`config.mk`:
```
export PLATFORM = ihp-sg13g2
export DESIGN_NAME = kypd_key_event
export DESIGN_NICKNAME = d
export VERILOG_FILES = /design/src/rtl/kypd_pkg.sv /design/src/rtl/key_fifo.sv /design/src/rtl/kypd_key_event.sv
export SDC_FILE = /design/constraint.sdc
export NUM_CORES = 1
export LEC_CHECK = 0
export BUFFER_PORTS_ARGS = -buffer_cell sg13g2_buf_2
export CORE_AREA = 20 20 119 122
export CTS_BUF_LIST = sg13g2_buf_4 sg13g2_buf_8 sg13g2_buf_16
export DETAILED_ROUTE_END_ITERATION = 10
export DIE_AREA = 0 0 139 142
export PLACE_DENSITY_LB_ADDON = 0.08
export SLEW_MARGIN = 20
export SYNTH_ARGS = -nofsm -noshare
export SYNTH_HDL_FRONTEND = slang
export SYNTH_SLANG_ARGS = --single-unit
```
`constraint.sdc`:
```
create_clock -name clk -period 1.4 [get_ports clk]
set_input_delay 0.21 -clock clk [delete_from_list [all_inputs] [get_ports clk]]
set_output_delay 0.21 -clock clk [all_outputs]
set_load 0.05 [all_outputs]
```
`src/rtl/kypd_pkg.sv`:
```
// kypd_pkg -- definitions shared by the keypad event logic and the game logic.
//   KEY_W          : width of a decoded key code
//   kypd_state_e   : debounce FSM states
//   KEY_* codes    : digit keys 0-9 and operator keys A-F
//   is_digit()     : true for the numeric keys
package kypd_pkg;

  localparam int KEY_W = 4;

  typedef enum logic [1:0] {
    IDLE         = 2'd0,
    PRESS_WAIT   = 2'd1,
    HELD         = 2'd2,
    RELEASE_WAIT = 2'd3
  } kypd_state_e;

  localparam logic [KEY_W-1:0] KEY_0   = 4'h0;
  localparam logic [KEY_W-1:0] KEY_1   = 4'h1;
  localparam logic [KEY_W-1:0] KEY_2   = 4'h2;
  localparam logic [KEY_W-1:0] KEY_3   = 4'h3;
  localparam logic [KEY_W-1:0] KEY_4   = 4'h4;
  localparam logic [KEY_W-1:0] KEY_5   = 4'h5;
  localparam logic [KEY_W-1:0] KEY_6   = 4'h6;
  localparam logic [KEY_W-1:0] KEY_7   = 4'h7;
  localparam logic [KEY_W-1:0] KEY_8   = 4'h8;
  localparam logic [KEY_W-1:0] KEY_9   = 4'h9;
  localparam logic [KEY_W-1:0] KEY_ADD = 4'hA;
  localparam logic [KEY_W-1:0] KEY_SUB = 4'hB;
  localparam logic [KEY_W-1:0] KEY_MUL = 4'hC;
  localparam logic [KEY_W-1:0] KEY_DIV = 4'hD;
  localparam logic [KEY_W-1:0] KEY_EQ  = 4'hE;
  localparam logic [KEY_W-1:0] KEY_CLR = 4'hF;

  function automatic logic is_digit(input logic [KEY_W-1:0] k);
    return (k <= KEY_9);
  endfunction

endpackage

```
`src/rtl/key_fifo.sv`:
```
// key_fifo -- small synchronous FIFO for debounced key events.
//   clk, rst     : clock, synchronous active-high reset
//   push_i       : request to enqueue push_data_i
//   push_data_i  : key code to enqueue
//   pop_i        : request to dequeue the head (ignored while empty)
//   head_o       : oldest entry (0 after reset)
//   empty_o      : no entries queued
//   full_o       : DEPTH entries queued
//   ovf_set_o    : one-cycle pulse when a push is dropped because the queue is full
module key_fifo
  import kypd_pkg::*;
#(
  parameter int DEPTH = 4,
  parameter int WIDTH = KEY_W
) (
  input  logic             clk,
  input  logic             rst,
  input  logic             push_i,
  input  logic [WIDTH-1:0] push_data_i,
  input  logic             pop_i,
  output logic [WIDTH-1:0] head_o,
  output logic             empty_o,
  output logic             full_o,
  output logic             ovf_set_o
);

  localparam int AW = $clog2(DEPTH);

  // Pointers carry one extra MSB so full and empty are distinguishable.
  logic [AW:0]      wr_ptr_q, rd_ptr_q;
  logic [WIDTH-1:0] mem_q [DEPTH];
  logic             pop_en, push_en;

  assign empty_o = (wr_ptr_q == rd_ptr_q);
  assign full_o  = (wr_ptr_q[AW] != rd_ptr_q[AW]) &&
                   (wr_ptr_q[AW-1:0] == rd_ptr_q[AW-1:0]);

  assign pop_en    = pop_i && !empty_o;
  // When full, a simultaneous pop frees the slot the push lands in.
  assign push_en   = push_i && (!full_o || pop_en);
  assign ovf_set_o = push_i && full_o && !pop_en;

  assign head_o = mem_q[rd_ptr_q[AW-1:0]];

  always_ff @(posedge clk) begin
    if (rst) begin
      wr_ptr_q <= '0;
      rd_ptr_q <= '0;
    end else begin
      if (push_en) wr_ptr_q <= wr_ptr_q + (AW+1)'(1);
      if (pop_en)  rd_ptr_q <= rd_ptr_q + (AW+1)'(1);
    end
  end

  // Storage entries are cleared on reset so head_o reads 0 when empty.
  genvar gi;
  generate
    for (gi = 0; gi < DEPTH; gi++) begin : g_entry
      always_ff @(posedge clk) begin
        if (rst) begin
          mem_q[gi] <= '0;
        end else if (push_en && (wr_ptr_q[AW-1:0] == AW'(gi))) begin
          mem_q[gi] <= push_data_i;
        end
      end
    end
  endgenerate

endmodule

```
`src/rtl/kypd_key_event.sv`:
```
// kypd_key_event -- debounces keypad presses into single key events and
// queues them for a consumer.
//   clk, rst   : clock, synchronous active-high reset
//   key_code   : decoded key value from the keypad decoder
//   key_down   : raw (bouncy) "some key pressed" indication
//   key_out    : oldest queued key code
//   key_valid  : queue non-empty
//   key_ack    : consumer pops the head when key_valid && key_ack
//   overflow   : sticky, a debounced press was dropped on a full queue
module kypd_key_event
  import kypd_pkg::*;
#(
  parameter int DEBOUNCE_CYCLES = 1000000,
  parameter int FIFO_DEPTH      = 4
) (
  input  logic             clk,
  input  logic             rst,
  input  logic [KEY_W-1:0] key_code,
  input  logic             key_down,
  output logic [KEY_W-1:0] key_out,
  output logic             key_valid,
  input  logic             key_ack,
  output logic             overflow
);

  localparam int              CNT_W   = $clog2(DEBOUNCE_CYCLES);
  localparam logic [CNT_W-1:0] CNT_MAX = CNT_W'(DEBOUNCE_CYCLES - 1);

  kypd_state_e      state_q;
  logic [CNT_W-1:0] cnt_q;
  logic [KEY_W-1:0] cap_q;
  logic             overflow_q, overflow_d;

  logic             push_evt;
  logic             fifo_empty, fifo_full, fifo_ovf_set;

  // The event is pushed in the same cycle the last stable sample is seen,
  // so it is decoded from current state rather than registered.
  assign push_evt = (state_q == PRESS_WAIT) && key_down &&
                    (key_code == cap_q) && (cnt_q == CNT_MAX);

  always_ff @(posedge clk) begin
    if (rst) begin
      state_q <= IDLE;
      cnt_q   <= '0;
      cap_q   <= '0;
    end else begin
      case (state_q)
        IDLE: begin
          if (key_down) begin
            state_q <= PRESS_WAIT;
            cap_q   <= key_code;
            cnt_q   <= '0;
          end
        end
        PRESS_WAIT: begin
          if (!key_down) begin
            state_q <= IDLE;
          end else if (key_code != cap_q) begin
            // Decoder settled on a different key: restart with the new code.
            cap_q <= key_code;
            cnt_q <= '0;
          end else if (cnt_q == CNT_MAX) begin
            state_q <= HELD;
          end else begin
            cnt_q <= cnt_q + CNT_W'(1);
          end
        end
        HELD: begin
          // Code changes while held are ignored: one event per press.
          if (!key_down) begin
            state_q <= RELEASE_WAIT;
            cnt_q   <= '0;
          end
        end
        RELEASE_WAIT: begin
          if (key_down) begin
            state_q <= HELD;
          end else if (cnt_q == CNT_MAX) begin
            state_q <= IDLE;
          end else begin
            cnt_q <= cnt_q + CNT_W'(1);
          end
        end
        default: state_q <= IDLE;
      endcase
    end
  end

  key_fifo #(
    .DEPTH (FIFO_DEPTH),
    .WIDTH (KEY_W)
  ) u_fifo (
    .clk         (clk),
    .rst         (rst),
    .push_i      (push_evt),
    .push_data_i (cap_q),
    .pop_i       (key_ack),
    .head_o      (key_out),
    .empty_o     (fifo_empty),
    .full_o      (fifo_full),
    .ovf_set_o   (fifo_ovf_set)
  );

  assign key_valid = !fifo_empty;

  // A drop can only happen against a full queue; qualifying with full keeps
  // the flag immune to any glitch on the pulse outside that condition.
  assign overflow_d = overflow_q | (fifo_ovf_set & fifo_full);

  always_ff @(posedge clk) begin
    if (rst) overflow_q <= 1'b0;
    else     overflow_q <= overflow_d;
  end

  assign overflow = overflow_q;

endmodule

```
# After elaboration in Yosys (flattened, before gate mapping)
# Memories as Yosys holds them, arrays and structs flattened. A register that Yosys moved wholly into a read port is not among the register bits.
# Index checks and enable logic that the tools add are counted.
# totals
n_memories,1
mem_bits_rw,16
ff_bits,33
# memory_table
name,depth,word_bits,read_ports,rd_clocked_by_memory_dff,write_ports,line,source
u_fifo.mem_q,4,4,1,1,4,key_fifo.sv:31,logic [WIDTH-1:0] mem_q [DEPTH];
# classes
reduce_logical,22
bitwise_logic,6
n_mux,39
n_addsub,3
n_eq_ne,20
# ops
operator,count
20-bit two-way mux,6
20-bit one-hot mux with 4 select lines,1
4-bit two-way mux,7
"20-bit by 1-bit adder with 20-bit output, second input constant",1
"20-bit equality test, second input constant",1
2-bit two-way mux,9
1-bit two-way mux,14
1-bit logical AND,12
"2-bit equality test, second input constant",4
"2-bit != test, second input constant",4
2-bit one-hot mux with 4 select lines,1
4-bit one-hot mux with 2 select lines,1
4-bit AND reduction,2
"3-bit by 1-bit adder with 3-bit output, second input constant",2
"3-bit != test, second input constant",2
1-bit bitwise OR,5
5-bit AND reduction,1
"2-bit by 1-bit equality test with 1-bit output, second input constant",2
4-bit equality test,1
2-bit zero test,2
4-bit != test,1
3-bit equality test,1
1-bit zero test,3
"3-bit by 2-bit != test with 1-bit output, second input constant",1
6 further kinds,6

# Longest topological paths before layout
# Gate-level depths: netlist of run 1.
# logic_depth
depth_word,10
mapped_depth,7
ltp_nobuf,5

# Modules after synthesis
# A second synthesis of run 1 with hierarchy kept.
# unflattened
cells_unflattened,278
hier_area_um2,5035.0
# by_module_without_submodules
mod,cells_each,n_inst,seq_area_each_um2,area_each_um2
kypd_key_event,169,1,1322.7,2708.9
key_fifo,109,1,1175.7,2326.1

# Worst setup path before layout of run 1
# No wires, ideal clock.
# synth_path
path_type,register to register
from,register cnt_q[1]
to,memory u_fifo.mem_q[0][0] (netlist name)
t_required_ns,1.282
n_path_buf,0
t_arrival_ns,1.214
synth_period_minus_slack_ns,1.332
path_stages_with_launch,6
path_slack_ns,0.068
path_cell_list,dfrbpq_1 nand3_1 or2_1 nor4_2 nand4_1 mux2_1
# synth_rtl
element,line,source
"start, declared",kypd_key_event.sv:30,logic [CNT_W-1:0] cnt_q;
"start signal, assigned",kypd_key_event.sv:66,cnt_q <= cnt_q + CNT_W'(1);
"start signal, assigned",kypd_key_event.sv:82,cnt_q <= cnt_q + CNT_W'(1);
"end, declared",key_fifo.sv:31,

==> results.rst, run 1 <==
.. list-table::
   :header-rows: 1

   * - Metric
     - Value
   * - Maximum ir drop on the vdd rail
     - 5.847 mV
   * - Die height
     - 142 µm
   * - Most instantiated library cell after synthesis
     - dfrbpq_1
   * - Leading cell types by total area after synthesis
     - dfrbpq_1 47%, a21oi_1 5.3%, nor2_1 4.8%
   * - Share of the synthesized area in compound gates (AO/OA/AOI/OAI)
     - 10.07%
   * - CTS Buffer Depth
     - 2
   * - Max frequency
     - 738.6 MHz
   * - Synthesized area
     - 5278 µm²
   * - Remaining antenna violation count after routing
     - 0
   * - Total length of routed Metal4 wires
     - roughly 530 µm
   * - Diodes inserted
     - 0
   * - Htree depth
     - 3
   * - Crit. End Element
     - flop
   * - Mean Syn Cell Area
     - 16.14 µm²
   * - Routed length on Metal2
     - 5.295 mm
   * - Number of hold-slack violations in the final timing report
     - 0
   * - Number of DRC markers in iteration 0
     - approximately 180
   * - Basic-gate share of the synthesized area counting and, or, nand and nor cells
     - 27.12%
   * - Count of cell types in the netlist
     - 30
   * - GPL Wtd Cong
     - 0.4531
   * - Transition time of the tightest slew-check pin
     - about 0.31 ns
   * - HPWL Detailed
     - 7.354 mm
   * - Count of pins on the block boundary
     - 14
   * - DR DRC count
     - 0
   * - Most prevalent standard cell on the critical path
     - buf_2
   * - Placement-stage cell area
     - 5940 µm²
   * - Maximum fanout along the worst path
     - 8
   * - All-Layer GR Usage
     - 6.858%
   * - Max-fanout violation count
     - 0
   * - CP Cell Sequence
     - nor2b_1 -> nand4_1 -> buf_1 -> nor4_2 -> buf_2 -> buf_2 -> nand3_1 -> a21oi_1
   * - Initial antenna violation count
     - 0
   * - Synthesized instance count
     - between 300 and 400
   * - Clock slew seen by the registers of the worst setup and hold paths
     - 0.05 ns
   * - Fraction of final layout cells with drive strength greater than 1
     - 8.046%
   * - Sequential share of the synthesized area
     - between 40% and 50%
   * - Number of max-cap violations
     - 0
   * - Vias in the first global route
     - 2624
   * - Proportion of synthesized area in mux cells
     - 5.981%
   * - Type of the setup path with the least slack
     - flop to flop
   * - Effective utilization at floorplan
     - 54.58%
   * - Die width
     - 139 µm
   * - Clock Sink Count
     - a little over 50
   * - Vias
     - 2609
   * - Share of the synthesized netlist area taken by xor and xnor gates
     - 5.775%
   * - Required arrival time at the worst endpoint
     - 1.50 ns
   * - Dominant delay contributor by cell family on the critical path
     - simple AND/OR/NAND/NOR gates
   * - GRT Residual Overflow
     - 0
   * - Arrival time of the worst setup path
     - 1.45 ns
   * - Synth Register Bits
     - 51
   * - Post-DR vias/cell
     - 5.998
   * - I/O Buffers
     - 13
   * - Root Driver
     - buf_4
   * - Syn. warnings
     - 1
   * - Cell accounting for the most synthesized area
     - dfrbpq_1
   * - Leak pwr
     - roughly 0.24 µW
   * - Die Outline Area
     - 19740 µm²
   * - Number of setup violations in the final report
     - 0
   * - Detailed-route wire length per cell
     - about 22 µm
   * - Kind of start point of the critical path
     - flop
   * - First-pass GRT wire length
     - 15.52 mm
   * - Detail Route Metal3 WL
     - 3.625 mm
   * - Number of buffer and inverter instances along the worst setup path
     - 3
   * - Areal power density over the cells
     - 429.8 nW/µm²
   * - Count of inserted tapcells
     - 0
   * - Hold bufs inserted after CTS
     - 0
   * - Yosys top cell area share
     - 47.34%
   * - TritonCTS clock tree
     - done
   * - Status
     - complete, no violations
   * - Number of buffers created by CTS
     - 9
   * - Finished Core Util
     - 63.90%
   * - Area of the core
     - 9671 µm²
   * - Later-pin clock latency in the skew report
     - 0.23 ns
   * - Worst hold-check path type
     - primary input to flop
   * - Cell with the largest stage delay on the worst path
     - dfrbpq_1
   * - Min Clock Period, post-route
     - 1.354 ns
   * - Final cycle utilization of the critical path
     - 96.70%
   * - Worst setup skew after layout
     - 0.007136 ns
   * - Routed wire length
     - 9.463 mm
   * - Hold Slack
     - approximately 0.16 ns
   * - Post-synth top cells
     - 51 x dfrbpq_1, 35 x nor2_1, 31 x a21oi_1
   * - Pin count of the biggest net entering global routing
     - 9
   * - Delay of the slowest cell on the worst path
     - 0.22 ns
   * - Detailed-router iteration count before antenna repair
     - 4
   * - Final-stage net count
     - 440
   * - Signed area change from the synthesized netlist to the final layout
     - 17.08%
   * - Number of pins with negative max-slew slack in the final report
     - 0
   * - Standard-cell rows
     - 26
   * - Final standard cell area without fillers
     - 6180 µm²
   * - Top flip-flop cell by instance count after synthesis
     - dfrbpq_1
   * - Slew headroom
     - 87.44%
   * - Dominant combinational cell family by area after synthesis
     - simple AND/OR/NAND/NOR gates
-- area by class of cell --
type / count / area, µm²
tie cells: 51 / 370.1
flip-flops and latches: 51 / 2502
clock inverters: 5 / 27.22
repair buffers: 60 / 471.7
clock buffers: 9 / 130.6
multi-input cells: 249 / 2624
fillers: 508 / 3491
inverters: 10 / 54.43
-- worst reg2reg max path: cells and delay by family, from the launching register on --
family | cells | stage delay [ns]
AOI/OAI and AO/OA | 1 | 0.10
DFF | 1 | 0.22
and+or+nand+nor | 4 | 0.51
buffers and inverters | 3 | 0.38
-- cells in the final DEF, fill, tap and decap left out, types with 5 or more instances in the layout --
cell / netlist / routed
tiehi: 1 / 51
nand4_1: 19 / 19
o21ai_1: 25 / 25
dfrbpq_1: 51 / 49
inv_1: 10 / 15
nor2_1: 35 / 33
xnor2_1: 12 / 12
nor3_1: 8 / 8
buf_4: 0 / 10
and2_1: 5 / 5
buf_1: 14 / 43
nor2b_1: 17 / 17
xor2_1: 9 / 9
nand3_1: 20 / 20
a21oi_1: 31 / 31
and4_1: 5 / 5
buf_2: 1 / 16
nand2_1: 29 / 29
mux2_1: 9 / 9
-- through the flow --
stage	power [µW]	instances	setup slack [ns]	setup TNS [ns]
after floorplan	2066	377	0.06773	0
after global placement	2097	417	0.05833	0
after detailed placement	2099	417	0.02692	0
after CTS	2675	431	0.04989	0
after global routing	2739	435	-0.04260	-0.1876
final	2656	435	0.04616	0
-- timing repair --
action / in CTS / in global routing
setup endpoints to repair: 0 / 27
hold endpoints to repair: 0 / 0
resized for setup: 0 / 10
setup buffers: 0 / 4
-- power breakdown --
part | switching [µW] | internal, µW
Clock | 335 | 248
Sequential | 3.26 | 1970
Combinational | 73.2 | 27.0
-- logic make-up after synthesis --
family          count (synthesis)
mux                            13
other cells                     1
buf+inv                        26
xor+xnor                       21
compound gates                 58
simple gates                  157
flops                          51
-- per-layer routing --
layer / part of all wire, % / vias to the layer above / track usage [%]
Metal1: - / 1360 / -
Metal3: 38 / 77 / 9.708
Metal4: 5.6 / 3 / 0
Metal5: 0.13 / - / 0
Metal2: 56 / 1169 / 19.04
-- state kept, by name, summed over array words and instances (netlist names), named ones only --
register,cells
u_fifo.wr_ptr_q,3
state_q,2
cap_q,4
overflow,1
u_fifo.mem_q,16
cnt_q,20
u_fifo.rd_ptr_q,3
-- worst paths after layout --
check / from / end / slack (ns) / cells past startpoint
max: cnt_q[18] / u_fifo.mem_q[3][3] / 0.05 / 8
min: key_code[0] / cap_q[0] / 0.16 / 3
max reg2reg: cnt_q[18] / u_fifo.mem_q[3][3] / 0.05 / 8
min reg2reg: overflow / overflow / 0.29 / 2
(Power assumes the default switching activity.)
==> inputs of run 2 (changes only) <==
--- a/config.mk
+++ b/config.mk
@@ -11,7 +11,8 @@
 export DETAILED_ROUTE_END_ITERATION = 10
 export DIE_AREA = 0 0 139 142
 export PLACE_DENSITY_LB_ADDON = 0.08
-export SLEW_MARGIN = 20
+export SETUP_SLACK_MARGIN = 0.05
+export SLEW_MARGIN = 10
 export SYNTH_ARGS = -nofsm -noshare
 export SYNTH_HDL_FRONTEND = slang
 export SYNTH_SLANG_ARGS = --single-unit
==> run 2 against run 1 <==
  * Cell area up 0.94%
  * Global-route usage about the same
  * Worst setup slack better by 0.054 ns
  * Clock skew about the same
  * Sequential power about the same
  * First-iteration DRC count up 35%
  * Flip-flop and latch count unchanged
  * Critical path type unchanged
  * Final cell count up 0.69%
  * Hold slack worse by 0.0027 ns
  * Core utilization up 0.60 points
  * Critical path depth down 1
==> results.rst, run 2 (same netlist as run 1, synthesis figures left out) <==
.. list-table::
   :header-rows: 1

   * - Metric
     - Value
   * - Delay of the slowest cell on the worst path
     - approximately 0.23 ns
   * - Min Clock Period, post-route
     - 1.300 ns
   * - Required arrival time at the worst endpoint
     - between 1.5 and 2 ns
   * - Remaining antenna violation count after routing
     - 0
   * - Root Driver
     - buf_4
   * - Clock slew seen by the registers of the worst setup and hold paths
     - 0.05 ns
   * - Number of pins with negative max-slew slack in the final report
     - 0
   * - Vias
     - 2662
   * - Leading cell type in the layout, fill and taps excluded
     - tiehi
   * - First-pass GRT wire length
     - approximately 16 mm
   * - Kind of start point of the critical path
     - flop
   * - Start point of the worst min-delay path
     - key_code[0]
   * - Count of pins on the block boundary
     - 14
   * - CP Cell Sequence
     - nor2_1 -> nand4_1 -> buf_2 -> or4_1 -> buf_4 -> o21ai_1 -> a21oi_1
   * - Count of inserted tapcells
     - 0
   * - Largest regs
     - cnt_q (20), u_fifo.mem_q (16), cap_q (4)
   * - Later-pin clock latency in the skew report
     - 0.24 ns
   * - Vias in the first global route
     - 2627
   * - Slew headroom
     - 89.50%
   * - All-Layer GR Usage
     - a little under 7%
   * - TritonCTS clock tree
     - done
   * - Type of the setup path with the least slack
     - flop to flop
   * - Die height
     - 142 µm
   * - Standard-cell rows
     - 26
   * - Crit. End Element
     - flop
   * - GRT Residual Overflow
     - 0
   * - Number of DRC markers in iteration 0
     - 244
   * - Max-fanout violation count
     - 0
   * - Maximum fanout along the worst path
     - 8
   * - Proportion of power drawn by the clock network
     - 22.1%
   * - Fraction of final layout cells with drive strength greater than 1
     - between 10 and 15%
   * - Worst hold-check path type
     - primary input to flop
   * - Final-stage net count
     - about 440
   * - Maximum ir drop on the vdd rail
     - 5.825 mV
   * - Arrival time of the worst setup path
     - 1.41 ns
   * - Number of max-cap violations
     - 0
   * - Effective utilization at floorplan
     - 54.58%
   * - Diodes inserted
     - 0
   * - Share of total power in combinational logic
     - 3.8%
   * - Die width
     - around 140 µm
   * - Finished Core Util
     - 64.50%
   * - HPWL Detailed
     - about 7.4 mm
   * - Max frequency
     - 769.4 MHz
   * - Area of the core
     - 9671 µm²
   * - Detailed-router iteration count before antenna repair
     - 4
   * - Transition time of the tightest slew-check pin
     - 0.2632 ns
   * - Register bank with the most flops
     - cnt_q
   * - Worst setup skew after layout
     - 0.007553 ns
   * - Die Outline Area
     - 19740 µm²
   * - Final cycle utilization of the critical path
     - approximately 93%
   * - Htree depth
     - 3
   * - DR DRC count
     - 0
   * - CTS Buffer Depth
     - 2
   * - Setup TNS
     - 0 ns
   * - Pin count of the biggest net entering global routing
     - 9
   * - Cell with the largest stage delay on the worst path
     - or4_1
   * - Signed area change from the synthesized netlist to the final layout
     - 18.18%
   * - Worst reg2reg setup slack
     - 0.10 ns
   * - Routed wire length
     - 9.571 mm
   * - Startpoint of the lowest-slack register-to-register path
     - cnt_q[6]
   * - Initial antenna violation count
     - 0
   * - Leak pwr
     - about 0.23 µW
   * - Clock Sink Count
     - 51
   * - Post-DR vias/cell
     - 6.078
   * - Number of setup violations in the final report
     - 0
   * - Status
     - complete, no violations
   * - Crit path from
     - cnt_q[6]
   * - Sequential power share
     - 74.1%
   * - Detailed-route wire length per cell
     - 21.85 µm
   * - Number of buffers created by CTS
     - 9
   * - Switching part of the total power
     - between 10% and 20%
   * - Number of hold-slack violations in the final timing report
     - 0
   * - Unrepaired setup endpoints after global routing
     - true
   * - Number of flip-flops in the largest register
     - 20
   * - Commonest cells after routing, fill and taps aside
     - 51 x tiehi, 42 x dfrbpq_1, 41 x buf_1
   * - Net switching power
     - 416.6 µW
   * - Internal cell power
     - about 2200 µW
   * - Areal power density over the cells
     - 426.9 nW/µm²
   * - I/O Buffers
     - 13
   * - GPL Wtd Cong
     - 0.4531
run 2: changes by cell type in the layout (fill, tap and decap cells not counted):
cell      delta
dfrbpq_1     -7
buf_2        +4
or2_1        -1
nor3_1       -1
buf_1        -2
dfrbpq_2     +7
or2_2        +1
nor3_2       +1
buf_4        +1
run 2: final cells by class:
cell class	count	area [µm²]
repair buffers	63	508.0
inverters	10	54.43
fillers	507	3433
clock inverters	5	27.22
tie cells	51	370.1
flip-flops and latches	51	2515
clock buffers	9	130.6
multi-input cells	249	2633
run 2: layer usage:
metal	wire length, µm	global-route usage [%]	part of all wire [%]	up-vias
Metal1	-	-	-	1371
Metal2	5546	19.11	58	1207
Metal3	3659	9.708	38	84
Metal4	365	0	3.8	0
Metal5	0	0	0	-
run 2: power groups by stage:
| stage | Combinational [µW] | Sequential [µW] | Clock, µW |
|---|---|---|---|
| after detailed placement | 97.0 | 2000 | 0 |
| after floorplan | 61.6 | 2000 | 0 |
| final | 101 | 1970 | 588 |
| after CTS | 97.6 | 1970 | 606 |
| after global routing | 115 | 1970 | 655 |
| after global placement | 95.2 | 2000 | 0 |
run 2: worst paths after layout:
path | end | cells after the start
setup / recovery | u_fifo.mem_q[1][0] | 7
hold / removal | cap_q[0] | 3
setup reg to reg | u_fifo.mem_q[1][0] | 7
hold reg to reg | overflow | 2
run 2: metrics by stage:
stage          cell area (µm²)  hold WS, ns  setup slack [ns]  total power, µW  cells
6_report                  6238       0.1540            0.1004             2663    438
4_1_cts                   6100       0.1482           0.06004             2675    431
3_5_place_dp              5940       0.2813           0.02692             2099    417
2_1_floorplan             5641       0.2805           0.06773             2066    377
5_1_grt                   6238       0.1392           0.04208             2740    438
3_3_place_gp              5940       0.2791           0.05833             2097    417
run 2: repair_timing:
action | 4_1_cts | 5_1_grt
endpoints found under the setup margin | 2 | 36
hold buffers | 0 | 0
pin swaps | 1 | 8
setup buffers | 0 | 7
gates resized for setup | 1 | 24
run 2: worst max-delay path, delay by kind of cell, from the launching register on:
| kind | cells | cell delay (ns) |
|---|---|---|
| flops | 1 | 0.22 |
| simple gates | 3 | 0.50 |
| buf+inv | 2 | 0.25 |
| compound gates | 2 | 0.20 |
==> inputs of run 3 (changes only) <==
--- a/config.mk
+++ b/config.mk
@@ -10,7 +10,7 @@
 export CTS_BUF_LIST = sg13g2_buf_4 sg13g2_buf_8 sg13g2_buf_16
 export DETAILED_ROUTE_END_ITERATION = 10
 export DIE_AREA = 0 0 139 142
-export PLACE_DENSITY_LB_ADDON = 0.08
+export PLACE_DENSITY = 0.77
 export SETUP_SLACK_MARGIN = 0.05
 export SLEW_MARGIN = 10
 export SYNTH_ARGS = -nofsm -noshare
==> run 3 against run 2 <==
  * Flip-flop and latch count unchanged
  * Non-clock buffer count increased by 3
  * Sequential power barely moved
  * Sequential share of layout area down 0.15 points
  * Routed wire length shrank 1.9%
  * Die area unchanged
  * Largest power group unchanged
  * Critical path depth stayed put
  * Hold slack barely moved
  * Maximum frequency is 2.5% lower
  * Worst setup slack worse by 0.034 ns
  * Combinational power about the same
  * Core utilization increased by 0.056 points
==> results.rst, run 3 (same netlist as run 1, synthesis figures left out) <==
.. list-table::
   :header-rows: 1

   * - Metric
     - Value
   * - Detailed-route wire length per cell
     - 21.28 µm
   * - Worst hold-check path type
     - primary input to flop
   * - Signed area change from the synthesized netlist to the final layout
     - 18.29%
   * - Type of the setup path with the least slack
     - flop to flop
   * - Leading cell type in the layout, fill and taps excluded
     - tiehi
   * - Endpoint of the worst hold-timing path
     - cap_q[2]
   * - Number of max-cap violations
     - 0
   * - Effective utilization at floorplan
     - about 55%
   * - TritonCTS clock tree
     - done
   * - Required arrival time at the worst endpoint
     - 1.50 ns
   * - Areal power density over the cells
     - ~430 nW/µm²
   * - Htree depth
     - 3
   * - Commonest cells after routing, fill and taps aside
     - 51 x tiehi, 46 x dfrbpq_1, 42 x buf_1
   * - HPWL Detailed
     - 7.078 mm
   * - Worst reg2reg setup slack
     - 0.07 ns
   * - Placement-stage cell area
     - 5906 µm²
   * - CP Cell Sequence
     - nor2_1 -> nand4_1 -> nor4_1 -> buf_2 -> buf_4 -> nand3_1 -> a21oi_1
   * - Crit path from
     - cnt_q[6]
   * - Transition time of the tightest slew-check pin
     - ~0.31 ns
   * - I/O Buffers
     - 13
   * - Fill cells
     - between 500 and 600
   * - Arrival time of the worst setup path
     - 1.44 ns
   * - Pin count of the biggest net entering global routing
     - 9
   * - Slew headroom
     - 87.67%
   * - Detailed-router iteration count before antenna repair
     - 4
   * - GRT Residual Overflow
     - 0
   * - Share of total power in combinational logic
     - 3.8%
   * - Remaining antenna violation count after routing
     - 0
   * - GPL Wtd Cong
     - 0.4567
   * - Root Driver
     - buf_4
   * - Kind of start point of the critical path
     - flop
   * - Leak pwr
     - 0.2339 µW
   * - Internal cell power
     - 2247 µW
   * - Finished Core Util
     - approximately 65%
   * - Status
     - complete, no violations
   * - Largest regs
     - cnt_q (20), u_fifo.mem_q (16), cap_q (4)
   * - Min Clock Period, post-route
     - 1.333 ns
   * - Dominant delay contributor by cell family on the critical path
     - simple AND/OR/NAND/NOR gates
   * - Vias in the first global route
     - between 2000 and 2500
   * - Count of inserted tapcells
     - 0
   * - Die height
     - ~140 µm
   * - Net switching power
     - between 400 and 500 µW
   * - Number of pins with negative max-slew slack in the final report
     - 0
   * - Final cycle utilization of the critical path
     - between 90 and 100%
   * - Sequential power share
     - 74.3%
   * - All-Layer GR Usage
     - under 10%
   * - Final standard cell area without fillers
     - around 6200 µm²
   * - Post-DR vias/cell
     - 5.912
   * - Number of setup violations in the final report
     - 0
   * - Maximum ir drop on the vdd rail
     - roughly 5.3 mV
   * - Initial antenna violation count
     - 0
   * - Fraction of final layout cells with drive strength greater than 1
     - 10.20%
   * - Final-stage net count
     - between 400 and 500
   * - Number of buffer and inverter instances along the worst setup path
     - 2
   * - DR DRC count
     - 0
   * - Number of hold-slack violations in the final timing report
     - 0
   * - Proportion of power drawn by the clock network
     - 21.9%
   * - First-pass GRT wire length
     - between 10 and 15 mm
   * - Startpoint of the lowest-slack register-to-register path
     - cnt_q[6]
   * - Clock Sink Count
     - 51
   * - Reg2reg end
     - u_fifo.mem_q[1][2]
   * - Vias
     - between 2000 and 3000
   * - Max frequency
     - about 750 MHz
   * - Delay of the slowest cell on the worst path
     - ~0.26 ns
   * - CTS Buffer Depth
     - 2
   * - Routed wire length
     - 9.386 mm
   * - Die width
     - 139 µm
   * - Register bank with the most flops
     - cnt_q
   * - Area of the core
     - between 9000 and 10000 µm²
   * - Clock slew seen by the registers of the worst setup and hold paths
     - around 0.060 ns
   * - Switching part of the total power
     - 15.36%
   * - Number of flip-flops in the largest register
     - 20
   * - Crit. End Element
     - flop
   * - Number of buffers created by CTS
     - 9
   * - Later-pin clock latency in the skew report
     - between 0.2 and 0.25 ns
   * - Unrepaired setup endpoints after global routing
     - true
   * - Max-fanout violation count
     - 0
   * - Hold depth
     - 3
   * - Number of DRC markers in iteration 0
     - 181
   * - Maximum fanout along the worst path
     - 8
   * - Hold bufs inserted after CTS
     - 0
   * - Cell with the largest stage delay on the worst path
     - dfrbpq_1
   * - Count of pins on the block boundary
     - 14
   * - Worst setup skew after layout
     - 0.007649 ns
   * - Hold Slack
     - around 0.15 ns
   * - R2R depth
     - 7
   * - Setup TNS
     - 0 ns
   * - Die Outline Area
     - 19740 µm²
   * - Standard-cell rows
     - 26
   * - Start point of the worst min-delay path
     - key_code[2]
   * - Diodes inserted
     - 0
==> run 3: cell types whose count changed in the layout (fill, tap and decap cells not counted), moves of 2 or more <==
cell,before,now
nor2b_1,17,15
dfrbpq_1,42,46
nor4_2,4,2
nor4_1,3,5
nor2b_2,1,3
dfrbpq_2,9,5
buf_4,11,13
==> run 3: timing repair <==
item / in CTS / in global routing
endpoints found under the setup margin: 16 / 36
pin swaps: 4 / 11
setup buffers: 2 / 14
resized for setup: 3 / 13
==> run 3: worst max path at each step <==
stage | to | cells after the start
5_1_grt | cnt_q[17] | 6
2_1_floorplan | u_fifo.mem_q[0][0] | 5
3_3_place_gp | cnt_q[6] | 8
3_5_place_dp | cnt_q[6] | 8
4_1_cts | u_fifo.mem_q[2][3] | 6
6_report | u_fifo.mem_q[1][2] | 7
==> run 3: tightest hold or removal path: cells and delay by family <==
family	cells	cell delay, ns
buffers and inverters	1	0.06
AOI/OAI and AO/OA	1	0.05
and+or+nand+nor	1	0.03
==> run 3: per-stage QoR <==
| stage | setup WS, ns | total power [µW] | instances |
|---|---|---|---|
| 2_1_floorplan | 0.06773 | 2066 | 377 |
| 4_1_cts | 0.05081 | 2666 | 427 |
| 6_report | 0.06681 | 2656 | 441 |
| 3_5_place_dp | 0.006090 | 2096 | 411 |
| 3_3_place_gp | 0.03704 | 2094 | 411 |
| 5_1_grt | 0.003449 | 2736 | 441 |
==> run 3: power by group through the flow <==
stage / Clock (µW) / Combinational (µW) / Sequential [µW]
finish: 581 / 99.8 / 1970
global route: 653 / 112 / 1970
global placement: 0 / 91.5 / 2000
floorplan: 0 / 61.6 / 2000
detailed placement: 0 / 93.4 / 2000
CTS: 600 / 94.1 / 1970
==> run 3: layout make-up <==
class	instances	area [µm²]	share of cell area, %
tie cells	51	370.1	5.929
flip-flops and latches	51	2508	40.16
repair buffers	66	544.3	8.718
inverters	10	54.43	0.8718
clock buffers	9	130.6	2.092
clock inverters	5	27.22	0.4359
multi-input cells	249	2609	41.79
==> run 3: per-layer routing <==
metal,GRT usage [%],routed length (µm),vias to the layer above
Metal5,0,0,-
Metal4,0,441,0
Metal3,8.713,3598,69
Metal2,18.45,5347,1171
Metal1,-,-,1367
